--- src/rtl/stream_mux_rr_if.sv ---
// Handshake bundle for stream_mux_rr: N input channels funnelled into one output stream.
// in_last exists only when STREAM_MUX_LOCK_EN is defined.
interface stream_mux_rr_if #(
  parameter int WIDTH = 8,
  parameter int N     = 4
);
  localparam int SELW = $clog2(N);

  logic             mode;
  logic [SELW-1:0]  sel;
  logic [N*WIDTH-1:0] in_data;
  logic [N-1:0]     in_valid;
  logic [N-1:0]     in_ready;
`ifdef STREAM_MUX_LOCK_EN
  logic [N-1:0]     in_last;
`endif
  logic [WIDTH-1:0] out_data;
  logic             out_valid;
  logic             out_ready;
  logic [SELW-1:0]  out_src;

  // Valid/ready contract on every channel: a beat moves on a cycle where
  // valid and ready are both high at the rising edge; valid must not depend
  // on ready, and a raised valid holds with stable data until accepted.
`ifdef STREAM_MUX_LOCK_EN
  modport master (
    output mode, sel, in_data, in_valid, in_last, out_ready,
    input  in_ready, out_data, out_valid, out_src
  );
  modport slave (
    input  mode, sel, in_data, in_valid, in_last, out_ready,
    output in_ready, out_data, out_valid, out_src
  );
`else
  modport master (
    output mode, sel, in_data, in_valid, out_ready,
    input  in_ready, out_data, out_valid, out_src
  );
  modport slave (
    input  mode, sel, in_data, in_valid, out_ready,
    output in_ready, out_data, out_valid, out_src
  );
`endif
endinterface

--- src/rtl/stream_mux_rr.sv ---
// N:1 stream mux with explicit-select or round-robin arbitration and a registered output.
// Define STREAM_MUX_LOCK_EN to hold the grant on one channel until its in_last beat.
module stream_mux_rr #(
  parameter int WIDTH = 8,
  parameter int N     = 4
) (
  input logic           clk,
  input logic           rst,
  stream_mux_rr_if.slave bus
);
  localparam int SELW = $clog2(N);

  logic             out_valid_q;
  logic [WIDTH-1:0] out_data_q;
  logic [SELW-1:0]  out_src_q;
  logic [SELW-1:0]  rr_ptr;
  logic [SELW-1:0]  grant;
  logic [SELW-1:0]  next_ptr;
  logic             granted;
  logic             load_en;
  logic             xfer;
  logic [N-1:0]     ready;
  int               idx;
`ifdef STREAM_MUX_LOCK_EN
  logic             locked;
  logic [SELW-1:0]  lock_ch;
`endif

  assign load_en = !out_valid_q || bus.out_ready;

  always_comb begin
    granted = 1'b0;
    grant   = '0;
    idx     = 0;
`ifdef STREAM_MUX_LOCK_EN
    if (locked) begin
      // Mid-packet: only the owning channel may proceed, regardless of mode.
      if (bus.in_valid[lock_ch]) begin
        granted = 1'b1;
        grant   = lock_ch;
      end
    end else
`endif
    if (!bus.mode) begin
      if (int'(bus.sel) < N && bus.in_valid[bus.sel]) begin
        granted = 1'b1;
        grant   = bus.sel;
      end
    end else begin
      for (int k = 0; k < N; k++) begin
        idx = (int'(rr_ptr) + k) % N;
        if (!granted && bus.in_valid[idx]) begin
          granted = 1'b1;
          grant   = SELW'(idx);
        end
      end
    end
  end

  assign xfer = load_en && granted;

  always_comb begin
    ready = '0;
    if (xfer) ready[grant] = 1'b1;
  end

  // Explicit wrap keeps the pointer legal when N is not a power of two.
  assign next_ptr = (int'(grant) == N - 1) ? '0 : grant + 1'b1;

  always_ff @(posedge clk) begin
    if (rst) begin
      out_valid_q <= 1'b0;
      out_data_q  <= '0;
      out_src_q   <= '0;
      rr_ptr      <= '0;
`ifdef STREAM_MUX_LOCK_EN
      locked      <= 1'b0;
      lock_ch     <= '0;
`endif
    end else if (xfer) begin
      out_valid_q <= 1'b1;
      out_data_q  <= bus.in_data[int'(grant)*WIDTH +: WIDTH];
      out_src_q   <= grant;
      rr_ptr      <= next_ptr;
`ifdef STREAM_MUX_LOCK_EN
      locked      <= !bus.in_last[grant];
      lock_ch     <= grant;
`endif
    end else if (bus.out_ready) begin
      out_valid_q <= 1'b0;
    end
  end

  assign bus.in_ready  = ready;
  assign bus.out_valid = out_valid_q;
  assign bus.out_data  = out_data_q;
  assign bus.out_src   = out_src_q;
endmodule

--- src/flat_wrapper.sv ---
// flat-port wrapper written by rule: the top's interface ports become plain ports
module stream_mux_rr_flat 
#(
  parameter int WIDTH = 8,
  parameter int N     = 4
)
  (clk, rst, bus_mode, bus_sel, bus_in_data, bus_in_valid, bus_out_ready, bus_in_ready, bus_out_data, bus_out_valid, bus_out_src);
  stream_mux_rr_if #(.WIDTH(WIDTH), .N(N)) bus_i ();
  input logic clk;
  input logic rst;
  input wire logic [$bits(bus_i.mode)-1:0] bus_mode;
  input wire logic [$bits(bus_i.sel)-1:0] bus_sel;
  input wire logic [$bits(bus_i.in_data)-1:0] bus_in_data;
  input wire logic [$bits(bus_i.in_valid)-1:0] bus_in_valid;
  input wire logic [$bits(bus_i.out_ready)-1:0] bus_out_ready;
  output wire logic [$bits(bus_i.in_ready)-1:0] bus_in_ready;
  output wire logic [$bits(bus_i.out_data)-1:0] bus_out_data;
  output wire logic [$bits(bus_i.out_valid)-1:0] bus_out_valid;
  output wire logic [$bits(bus_i.out_src)-1:0] bus_out_src;
  assign bus_i.mode = bus_mode;
  assign bus_i.sel = bus_sel;
  assign bus_i.in_data = bus_in_data;
  assign bus_i.in_valid = bus_in_valid;
  assign bus_i.out_ready = bus_out_ready;
  assign bus_in_ready = bus_i.in_ready;
  assign bus_out_data = bus_i.out_data;
  assign bus_out_valid = bus_i.out_valid;
  assign bus_out_src = bus_i.out_src;
  stream_mux_rr #(.WIDTH(WIDTH), .N(N)) u_core (.clk(clk), .rst(rst), .bus(bus_i));
endmodule
--- config.mk ---
export PLATFORM = ihp-sg13g2
export DESIGN_NAME = stream_mux_rr_flat
export DESIGN_NICKNAME = d
export VERILOG_FILES = /design/src/rtl/stream_mux_rr_if.sv /design/src/rtl/stream_mux_rr.sv /design/src/flat_wrapper.sv
export SDC_FILE = /design/constraint.sdc
export NUM_CORES = 1
export LEC_CHECK = 0
export ABC_AREA = 1
export BUFFER_PORTS_ARGS = -buffer_cell sg13g2_buf_2
export CORE_UTILIZATION = 53
export CTS_CLUSTER_SIZE = 7
export DETAILED_ROUTE_END_ITERATION = 10
export PLACE_DENSITY = 0.93
export SKIP_LAST_GASP = 1
export SYNTH_ARGS = -nofsm -noshare
export SYNTH_HDL_FRONTEND = slang
export SYNTH_SLANG_ARGS = --single-unit
--- constraint.sdc ---
create_clock -name clk -period 4.1 [get_ports clk]
set_clock_uncertainty 0.05 [all_clocks]
set_input_delay 0.82 -clock clk [delete_from_list [all_inputs] [get_ports clk]]
set_output_delay 0.82 -clock clk [all_outputs]
set_load 0.05 [all_outputs]
--- ihp-sg13g2_excerpts/config.mk ---
# Excerpt of ihp-sg13g2/config.mk
# A value set with ?= is a default, which the design's own settings replace.
export DONT_USE_CELLS += \
sg13g2_lgcp_1 \
sg13g2_sighold \
sg13g2_slgcp_1 \
sg13g2_dfrbp_2
export IO_PLACER_V ?= Metal2
export IO_PLACER_H ?= Metal3
export CORE_MARGIN ?= 17.5
export PLACE_DENSITY ?= 0.65
export MIN_ROUTING_LAYER    ?= Metal2
export MAX_ROUTING_LAYER    ?= Metal5
--- ihp-sg13g2_excerpts/tech.lef ---
# Excerpt of ihp-sg13g2/lef/sg13g2_tech.lef
LAYER Metal2
  TYPE ROUTING ;
  DIRECTION VERTICAL ;
  PITCH 0.48 ;
  WIDTH 0.20 ;
END Metal2
LAYER Metal3
  TYPE ROUTING ;
  DIRECTION HORIZONTAL ;
  PITCH 0.42 ;
  WIDTH 0.20 ;
END Metal3
LAYER Metal4
  TYPE ROUTING ;
  DIRECTION VERTICAL ;
  PITCH 0.48 ;
  WIDTH 0.20 ;
END Metal4
LAYER Metal5
  TYPE ROUTING ;
  DIRECTION HORIZONTAL ;
  PITCH 0.42 ;
  WIDTH 0.20 ;
END Metal5
# Excerpt of ihp-sg13g2/lef/sg13g2_stdcell.lef
SITE CoreSite
  CLASS CORE ;
  SIZE 0.48 BY 3.78 ;
END CoreSite
--- ihp-sg13g2_excerpts/setRC.tcl ---
# Excerpt of ihp-sg13g2/setRC.tcl
# kohm/um and pF/um, for estimates until the routed wires are extracted.
set_layer_rc -layer Metal2 -resistance 2.53519E-03 -capacitance 1.69121E-04
set_layer_rc -layer Metal3 -resistance 1.54329E-03 -capacitance 1.82832E-04
set_layer_rc -layer Metal4 -resistance 6.31424E-04 -capacitance 1.66454E-04
set_layer_rc -layer Metal5 -resistance 6.84051E-04 -capacitance 8.57431E-05
set_wire_rc -signal -resistance 2.07259E-03 -capacitance 1.73072E-04
set_wire_rc -clock -resistance 2.48603E-03 -capacitance 1.44812E-04
--- ihp-sg13g2_excerpts/cells.lib ---
/* An excerpt, not the whole library; the values are those that the flow read. Cells: for some kinds
   of gate, the type with the most total area after synthesis (run 1). It also covers part of the
   worst setup path after synthesis (run 1). Some of that path's arcs have their delay table, with
   only the index points near the path's slews and loads. The other tables are samples, cut to their
   first index points. Everything else is left out. */
/* ihp-sg13g2/lib/sg13g2_stdcell_typ_1p20V_25C.lib */
library (sg13g2_stdcell_typ_1p20V_25C) {
  delay_model : table_lookup;
  capacitive_load_unit (1,pf);
  leakage_power_unit : "1pW";
  time_unit : "1ns";
  voltage_unit : "1V";
  nom_temperature : 25;
  nom_voltage : 1.2;
  operating_conditions (sg13g2_stdcell_typ_1p20V_25C) {
    process : 1;
    temperature : 25;
    voltage : 1.2;
  }
  power_lut_template (POWER_7x7ds1) {
    variable_1 : input_transition_time;
    variable_2 : total_output_net_capacitance;
  }
  lu_table_template (TIMING_DELAY_7x7ds1) {
    variable_1 : input_net_transition;
    variable_2 : total_output_net_capacitance;
  }
  power_lut_template (passive_POWER_7x1ds1) {
    variable_1 : input_transition_time;
  }
  cell (sg13g2_a21oi_1) {
    area : 9.072;
    cell_leakage_power : 114.477;
    pin (Y) {
      direction : "output";
      function : "!((A1*A2)+B1)";
      timing () {
        related_pin : "A1";
        timing_sense : negative_unate;
        timing_type : combinational;
        cell_rise (TIMING_DELAY_7x7ds1) {
          index_1 ("0.0186, 0.0966");
          index_2 ("0.001, 0.0234");
          values ( \
            "0.0469102, 0.178703", \
            "0.0726478, 0.211162" \
          );
        }
      }
    }
    pin (A1) {
      direction : "input";
      capacitance : 0.00301392;
      rise_capacitance : 0.00298592;
      fall_capacitance : 0.00304192;
    }
    pin (A2) {
      direction : "input";
      capacitance : 0.00304949;
      rise_capacitance : 0.00309582;
      fall_capacitance : 0.00300316;
    }
    pin (B1) {
      direction : "input";
      capacitance : 0.00287829;
      rise_capacitance : 0.0029488;
      fall_capacitance : 0.00280779;
    }
  }
  cell (sg13g2_buf_8) {
    area : 23.5872;
    pin (X) {
      direction : "output";
      function : "A";
      timing () {
        related_pin : "A";
        timing_sense : positive_unate;
        timing_type : combinational;
        cell_rise (TIMING_DELAY_7x7ds1) {
          index_1 ("0.0186, 0.0966, 0.174");
          index_2 ("0.001, 0.1872, 0.312");
          values ( \
            "0.0558704, 0.128711, 0.172578", \
            "0.0936785, 0.167695, 0.211413", \
            "0.118276, 0.194256, 0.23788" \
          );
        }
      }
    }
    pin (A) {
      direction : "input";
      capacitance : 0.00856578;
      rise_capacitance : 0.00870885;
      fall_capacitance : 0.00842272;
    }
  }
  cell (sg13g2_dfrbpq_1) {
    area : 48.9888;
    cell_leakage_power : 510.516;
    pin (Q) {
      direction : "output";
      function : "IQ";
    }
    pin (CLK) {
      direction : "input";
      capacitance : 0.00276968;
      rise_capacitance : 0.00296935;
      fall_capacitance : 0.00253673;
      internal_power () {
        rise_power (passive_POWER_7x1ds1) {
          index_1 ("0.0186, 0.0966, 0.174");
          values ( \
            "0.0110468, 0.0106605, 0.0106869" \
          );
        }
      }
    }
    pin (D) {
      direction : "input";
      capacitance : 0.00141962;
      rise_capacitance : 0.00140953;
      fall_capacitance : 0.00142972;
    }
    pin (RESET_B) {
      direction : "input";
      capacitance : 0.00508666;
      rise_capacitance : 0.00509659;
      fall_capacitance : 0.00507838;
    }
    ff (IQ,IQN) {
      clear : "RESET_B'";
      clocked_on : "CLK";
      next_state : "D";
    }
  }
  cell (sg13g2_inv_1) {
    area : 5.4432;
    cell_leakage_power : 63.0032;
    pin (Y) {
      direction : "output";
      function : "!(A)";
      timing () {
        related_pin : "A";
        timing_sense : negative_unate;
        timing_type : combinational;
        cell_rise (TIMING_DELAY_7x7ds1) {
          index_1 ("0.0186, 0.0966, 0.174");
          index_2 ("0.001, 0.0234, 0.039");
          values ( \
            "0.0205647, 0.0848969, 0.128137", \
            "0.0398334, 0.127379, 0.172342", \
            "0.0494593, 0.16103, 0.211237" \
          );
        }
      }
    }
    pin (A) {
      direction : "input";
      capacitance : 0.00286745;
      rise_capacitance : 0.0029192;
      fall_capacitance : 0.00281571;
    }
  }
  cell (sg13g2_nand2_1) {
    area : 7.2576;
    cell_leakage_power : 81.2456;
    pin (Y) {
      direction : "output";
      function : "!(A*B)";
      timing () {
        related_pin : "A";
        timing_sense : negative_unate;
        timing_type : combinational;
        cell_rise (TIMING_DELAY_7x7ds1) {
          index_1 ("0.0186, 0.0966");
          index_2 ("0.001, 0.0234, 0.039");
          values ( \
            "0.022718, 0.0868603, 0.130096", \
            "0.0437056, 0.129513, 0.174291" \
          );
        }
      }
      timing () {
        related_pin : "B";
        timing_sense : negative_unate;
        timing_type : combinational;
        cell_fall (TIMING_DELAY_7x7ds1) {
          index_1 ("0.0186, 0.0966, 0.174");
          index_2 ("0.001, 0.0234, 0.039");
          values ( \
            "0.0350609, 0.128175, 0.191859", \
            "0.0596944, 0.16506, 0.229528", \
            "0.0739712, 0.196359, 0.264002" \
          );
        }
      }
      internal_power () {
        related_pin : "B";
        rise_power (POWER_7x7ds1) {
          index_1 ("0.0186, 0.0966");
          index_2 ("0.001, 0.0234");
          values ( \
            "0.00191815, 0.00206323", \
            "0.00176814, 0.00192937" \
          );
        }
      }
    }
    pin (A) {
      direction : "input";
      capacitance : 0.00288593;
      rise_capacitance : 0.00292764;
      fall_capacitance : 0.00284422;
    }
    pin (B) {
      direction : "input";
      capacitance : 0.00297812;
      rise_capacitance : 0.00309603;
      fall_capacitance : 0.0028602;
    }
  }
  cell (sg13g2_nor2_2) {
    area : 10.8864;
    pin (Y) {
      direction : "output";
      function : "!(A+B)";
      timing () {
        related_pin : "A";
        timing_sense : negative_unate;
        timing_type : combinational;
        cell_rise (TIMING_DELAY_7x7ds1) {
          index_1 ("0.0186, 0.0966");
          index_2 ("0.001, 0.0234");
          values ( \
            "0.0393946, 0.106203", \
            "0.0627281, 0.136898" \
          );
        }
      }
    }
    pin (A) {
      direction : "input";
      capacitance : 0.00580332;
      rise_capacitance : 0.0057576;
      fall_capacitance : 0.00584904;
    }
    pin (B) {
      direction : "input";
      capacitance : 0.00560432;
      rise_capacitance : 0.00575112;
      fall_capacitance : 0.00545751;
    }
  }
  cell (sg13g2_nor2b_1) {
    area : 9.072;
    cell_leakage_power : 130.258;
    pin (Y) {
      direction : "output";
      function : "!(A+!B_N)";
    }
    pin (A) {
      direction : "input";
      capacitance : 0.00292348;
      rise_capacitance : 0.00299738;
      fall_capacitance : 0.00284958;
    }
    pin (B_N) {
      direction : "input";
      capacitance : 0.00226593;
      rise_capacitance : 0.00229613;
      fall_capacitance : 0.00223574;
    }
  }
}
The excerpt's cells in the synthesized netlist (run 1)
Cells by type
  dfrbpq_1: count 13, area 636.9 µm²
  nand2_1: count 40, area 290.3 µm²
  a21oi_1: count 23, area 208.7 µm²
  nor2b_1: count 18, area 163.3 µm²
  inv_1: count 25, area 136.1 µm²
  buf_8: count 2, area 47.2 µm²
  nor2_2: count 3, area 32.7 µm²
  types not in the excerpt (15): count 63, area 571.5 µm²
  all cells: count 187, area 2086.6 µm²

Cell delays on the worst setup path before layout (run 1)
Ideal clock, no wire load.
Start of the path
  kind: input port to output port
  input arrival: 0.8200 ns
Arcs
  inv_1: timing arc A -> Y, transitions fall -> rise, input slew 0.0000 ns, load 0.0061 pF, arc delay 0.0293 ns
  nand2_1: timing arc B -> Y, transitions rise -> fall, input slew 0.0290 ns, load 0.0028 pF, arc delay 0.0462 ns
  nand2_1: timing arc A -> Y, transitions fall -> rise, input slew 0.0307 ns, load 0.0059 pF, arc delay 0.0408 ns
  nor2_1: timing arc B -> Y, transitions rise -> fall, input slew 0.0394 ns, load 0.0115 pF, arc delay 0.0550 ns
  nor2_2: timing arc A -> Y, transitions fall -> rise, input slew 0.0631 ns, load 0.0089 pF, arc delay 0.0779 ns
  nand2_1: timing arc A -> Y, transitions rise -> fall, input slew 0.0583 ns, load 0.0030 pF, arc delay 0.0512 ns
  a21oi_1: timing arc A1 -> Y, transitions fall -> rise, input slew 0.0374 ns, load 0.0093 pF, arc delay 0.1024 ns
  nand2_1: timing arc B -> Y, transitions rise -> fall, input slew 0.1050 ns, load 0.0028 pF, arc delay 0.0701 ns
  nand2_1: timing arc A -> Y, transitions fall -> rise, input slew 0.0386 ns, load 0.0145 pF, arc delay 0.0700 ns
  buf_8: timing arc A -> X, transitions rise -> rise, input slew 0.0730 ns, load 0.0310 pF, arc delay 0.0941 ns
  nand2_1: timing arc B -> Y, transitions rise -> fall, input slew 0.0312 ns, load 0.0057 pF, arc delay 0.0590 ns
  nor2_1: timing arc B -> Y, transitions fall -> rise, input slew 0.0570 ns, load 0.0530 pF, arc delay 0.3557 ns
End of the path
  data arrival time: 1.8715 ns
  data required time: 3.2300 ns
  path slack: 1.3585 ns

==> metrics.cfg, run 1 <==
[sta]
max_freq_mhz = 333
drv_fanout = 0
fin_crit_sh_pct = 73.2
slew_headroom_pct = 91.6
min_period_ns = 3.00
setup_viol = 0
hold_ws_ns = 0.269
tightest_slew_ns = 0.211
final_max_slew_viol_count = 0
hold_viol = 0
grt_setup_unrepaired = no
final.setup.tns_ns = 0

[power_and_ir_drop]
cellPowerDensity_nw_per_um2 = 160
vdd_drop_max_uv = 1290
power_frac_seq_pct = 46.5
power_frac_clock_pct = 9.8
p_leak_uw = 0.0784
internal_power_uw = 278
p_sw_uw = 155
sw_frac_of_total_pct = 35.7
pwr-share-comb_pct = 43.7

[logic_synthesis]
syn_inst = 187
synth_top_area_share_pct = 30.5
yosysTopAreaCell = dfrbpq_1
synth_area_sq_um = 2090
syn_area_per_cell_sq_um = 11.2
yosysSeqAreaShare_pct = 30.5
ys_types = 22
synth.area.top_cells = dfrbpq_1 31%, nand2_1 14%, nand3_1 12%
yosysWarnings = 1
ys_seq_elements = 13

[die]
rows = 16
core_sq_um = 3770
tap_cells = 0
die_h_microns = 97.7
die_area_sq_um = 9550
die_width_microns = 97.7
ioPinCount = 57
initial_core_util_pct = 55.3

[worst_setup_path]
cp_top_family = simple AND/OR/NAND/NOR gates
cp_max_fo = 7
cp_common_cell = nand2_1
critPathSlowestCell = buf_1
crit_required_ns = 3.23
slowest_delay_ns = 0.16
worstSetupEndpointType = output pin
crit_cells = 16
cp-start-kind = primary input
crit_type = in2out
r2r_cells = 16
crit_chain = buf_2 -> inv_1 -> nand2_1 -> nand2_1 -> nor2_1 -> nor2_2 -> nand3_1 -> nand2_1 -> nand2_2 -> nand2_1 -> nand2_2 -> buf_1 -> buf_1 -> nand2_1 -> nor2_1 -> buf_2
path_buf_inv = 5
cp.arrival_ns = 2.13

[cts]
htree_num_levels = 1
tritoncts = built
max-clock-path-buffers = 2
clkLatencyLatePin_ns = 0.18
post-cts-setup-buffer-count = 0
clk_pin_slew_worst_paths_ns = 0.07
cts_resized = 0
ctsHoldBuffers = 0
cts.sink_count = 13
cts_buffers = 3
root_buffer = buf_2

[cells_and_area]
n_antenna_cell = 0
nNetsFinal = 306
drive_gt1_share_pct = 25.9
layout_common_cells = 59 x buf_2, 40 x nand2_1, 27 x nand3_1
fill_cells = 218
layout_commonest_cell = buf_2
areaGrowthSynthToFinish_pct = 29.6

[min_path]
min_path_type = reg2reg
hold_depth = 2

[placed_design]
port_buffers = 56
place.gp.congestion = 0.578
dp_hpwl_mm = 4.14

[detailed_routing]
avgViaCountPerCell = 4.92
drc = 0
wire_per_inst_microns = 18.3
vias = 1294
routed_wl_mm = 4.82
initialDrtViolationCount = 90
ant_nets = 0
drt_first_pass_iters = 4

[global_routing]
grt_pass1_vias = 1326
antenna_found_initial = 0
grtUsageTotal_pct = 7.33
grt_pass1_wl_mm = 7.73
grt_overflow = 0
grt_max_degree = 9

[run]
cap_violations = 0

[status]
status = complete, no violations

[power by group through the flow]
stage	logic, uW	registers [uW]	clock network, uW
6_report	189	202	42.4
4_1_cts	189	202	44.3
2_1_floorplan	120	227	0
3_5_place_dp	188	206	0
3_3_place_gp	186	205	0
5_1_grt	210	203	49.3
[cells by family after synthesis]
logic type,synth area share [%]
AOI/OAI and AO/OA,11.1
xor gates and xnor gates,1.39
buffers and inverters,11.0
DFF,30.5
and+or+nand+nor,45.6
other,0.348
[Yosys cell counts]
master,number
a21oi_1,23
a21oi_2,1
buf_1,3
buf_4,1
buf_8,2
dfrbpq_1,13
inv_1,25
inv_4,1
nand2_1,40
nand2_2,2
nand2b_1,4
nand3_1,27
nand4_1,1
nor2_1,16
nor2_2,3
nor2b_1,18
nor2b_2,2
nor3_1,1
o21ai_1,1
tiehi,1
xnor2_1,1
xor2_1,1
[metrics by stage]
step	area [sq um]	worst slack, ns	cells	total power [uW]	util [%]
after floorplan	2170	1.36	199	347	-
after global placement	2670	1.18	259	392	70.8
after detailed placement	2670	1.11	259	394	70.8
after CTS	2700	1.10	263	435	71.6
after global routing	2700	0.917	263	462	71.6
final	2700	1.10	263	433	71.6
[sequential cells by signal, indices dropped and copies added, names as in the netlist]
register              count
u_core.bus.out_data       8
u_core.rr_ptr             2
u_core.bus.out_valid      1
u_core.bus.out_src        2
[final cells by class]
type	instances	area, sq um	share of cell area [%]
clock buffer	3	27.2	1.01
clock inverter	1	5.44	0.201
inverter	26	147	5.44
multi-input combinational	141	1210	44.8
sequential	13	637	23.6
tie	13	94.3	3.49
timing repair buffer	66	581	21.5
[worst paths after layout]
| path | to | slack, ns | start |
|---|---|---|---|
| min reg2reg | u_core.bus.out_src[0] | 0.27 | u_core.bus.out_src[0] |
| min | u_core.bus.out_src[0] | 0.27 | u_core.bus.out_src[0] |
| max reg2reg | u_core.bus.out_data[0] | 2.14 | u_core.rr_ptr[0] |
| max | bus_in_ready[0] | 1.10 | bus_in_valid[2] |
[worst register-to-register path, delay by kind of cell (launching register included)]
family / cells / stage delay (ns)
simple gates: 12 / 0.81
flops: 1 / 0.33
xor+xnor: 1 / 0.18
buf+inv: 3 / 0.47
[per-layer routing]
| layer | global-route usage [%] | vias to the layer above | routed length (microns) |
|---|---|---|---|
| Metal2 | 19.6 | 531 | 2640 |
| Metal5 | 0 | - | 0 |
| Metal3 | 10.9 | 25 | 2060 |
| Metal4 | 0 | 0 | 118 |
| Metal1 | - | 738 | - |
Note: power is estimated with default switching activity, not from simulation.
==> inputs of run 2 (changes only) <==
- CORE_UTILIZATION: 53 -> 45
- PLACE_DENSITY: 0.93 -> 0.85
- clock period: 4.1 -> 2.4 ns (I/O delays scaled with it)
==> run 2 against run 1 <==
  * Sequential power rose by 70%
  * Via count is 1.2% lower
  * Clock power is 77% higher
  * Total power up 72%
  * Sequential share of layout area rose by 0.063 points
  * Non-clock buffer count fell by 1
  * Largest power group unchanged
==> metrics.cfg, run 2 (same netlist as run 1, synthesis figures left out) <==
[die]
die_h_microns = 103  ; +5.5%
die_area_sq_um = 10600  ; +11%
die_width_microns = 103  ; +5.5%
initial_core_util_pct = 48.0  ; -7.3 points
ioPinCount = 57  ; unchanged
rows = 17  ; +1
tap_cells = 0  ; unchanged
core_sq_um = 4350  ; +15%

[placed_design]
placed_cells = 258  ; -0.39%
dp_hpwl_mm = 4.27  ; +3.2%
port_buffers = 56  ; unchanged
place.gp.congestion = 0.559  ; -3.3%

[detailed_routing]
wire_per_inst_microns = 18.9  ; +3.2%
avgViaCountPerCell = 4.88  ; -0.86%
drt_first_pass_iters = 4  ; unchanged
ant_nets = 0  ; unchanged
drc = 0  ; unchanged
initialDrtViolationCount = 72  ; -20%
routed_wl_mm = 4.96  ; +2.8%
vias = 1278  ; -1.2%

[min_path]
min_path_type = reg2reg

[cells_and_area]
post-route-util_pct = 62.0  ; -9.6 points
n_antenna_cell = 0  ; unchanged
layout_common_cells = 59 x buf_2, 40 x nand2_1, 27 x nand3_1
final_cells = 262  ; -0.38%
layout_commonest_cell = buf_2
nNetsFinal = 305  ; -0.33%
largest_reg_flops = 8  ; unchanged
areaGrowthSynthToFinish_pct = 29.2
drive_gt1_share_pct = 26.0  ; +0.099 points

[status]
status = complete, no violations

[cts]
post-cts-setup-buffer-count = 0  ; unchanged
root_buffer = buf_2
cts_buffers = 3  ; unchanged
htree_num_levels = 1  ; unchanged
clkLatencyLatePin_ns = 0.18  ; about the same
tritoncts = built
ctsHoldBuffers = 0  ; unchanged
cts_resized = 0  ; unchanged
cts.sink_count = 13  ; unchanged
max-clock-path-buffers = 2  ; unchanged
clk_pin_slew_worst_paths_ns = 0.08  ; about the same

[worst_setup_path]
cp-start-kind = flip-flop
path_buf_inv = 2  ; -3
worstSetupEndpointType = output pin
cp_common_cell = nand2_1
crit_chain = xnor2_1 -> nor2_1 -> nor2_2 -> nand2_1 -> nand3_1 -> nand2_1 -> nand2_1 -> nor2_2 -> nand2_1 -> inv_1 -> buf_2
cp_max_fo = 8  ; +1
cp.arrival_ns = 1.60  ; -0.53 ns
crit_required_ns = 1.87  ; -1.36 ns
crit_type = reg2out
critPathSlowestCell = dfrbpq_1
cp_top_family = simple AND/OR/NAND/NOR gates
slowest_delay_ns = 0.33  ; +0.17 ns

[sta]
drv_fanout = 0  ; unchanged
final.setup.tns_ns = 0  ; unchanged
tightest_slew_ns = 0.218  ; +0.00691 ns
min_period_ns = 2.13
final_max_slew_viol_count = 0  ; unchanged
fin_crit_sh_pct = 88.6
slew_headroom_pct = 91.3  ; -0.28 points
grt_setup_unrepaired = no
hold_viol = 0  ; unchanged
setup_viol = 0  ; unchanged
max_freq_mhz = 470

[global_routing]
grt_pass1_wl_mm = 7.77  ; +0.56%
antenna_found_initial = 0  ; unchanged
grtUsageTotal_pct = 6.45  ; -0.88 points
grt_overflow = 0  ; unchanged
grt_max_degree = 9  ; unchanged
grt_pass1_vias = 1305  ; -1.6%

[run]
cap_violations = 0  ; unchanged

[power_and_ir_drop]
vdd_drop_max_uv = 5410  ; +320%
cellPowerDensity_nw_per_um2 = 276  ; +72%
p_leak_uw = 0.112  ; +43%

## run 2: changes by cell type in the layout (fill, tap and decap cells not counted)
cell	previous run	this run
buf_1	10	9
## run 2: worst paths after layout
check                             start                     end  slack [ns]  cells past startpoint
setup reg to reg       u_core.rr_ptr[0]  u_core.bus.out_data[5]        0.50                     14
hold reg to reg   u_core.bus.out_src[0]   u_core.bus.out_src[0]        0.27                      2
setup / recovery       u_core.rr_ptr[0]         bus_in_ready[2]        0.27                     11
hold / removal    u_core.bus.out_src[0]   u_core.bus.out_src[0]        0.27                      2
## run 2: layout make-up
type / instances / area [sq um]
clock buffer: 3 / 27.2
clock inverter: 1 / 5.44
fill: 263 / 1650
inverter: 26 / 147
multi-input combinational: 141 / 1210
sequential: 13 / 637
tie: 13 / 94.3
timing repair buffer: 65 / 573
## run 2: report_power, final
group	total, uW	switching, uW	internal (uW)
Sequential	344	14.8	329
Combinational	325	206	119
Clock	75.0	48.3	26.6
Total	744	270	475
## run 2: metal layers
| layer | global-route usage (%) | wire, microns | vias up |
|---|---|---|---|
| Metal3 | 9.51 | 2050 | 30 |
| Metal4 | 0 | 107 | 2 |
| Metal1 | - | - | 734 |
| Metal5 | 0 | 7 | - |
| Metal2 | 17.4 | 2790 | 512 |
## run 2: worst min-delay path, delay by kind of cell (launching register included)
kind | cells | cell delay (ns)
AND/OR/NAND/NOR | 1 | 0.04
flip-flops | 1 | 0.20
AO/OA/AOI/OAI | 1 | 0.05
## run 2: metrics by stage
step / total power (uW) / instance area (sq um) / hold slack [ns] / worst slack (ns)
after global routing: 791 / 2700 / 0.291 / 0.0663
after CTS: 748 / 2700 / 0.272 / 0.278
after global placement: 670 / 2660 / 0.245 / 0.308
after floorplan: 593 / 2170 / 0.308 / 0.338
final: 744 / 2700 / 0.267 / 0.272
after detailed placement: 676 / 2660 / 0.248 / 0.289
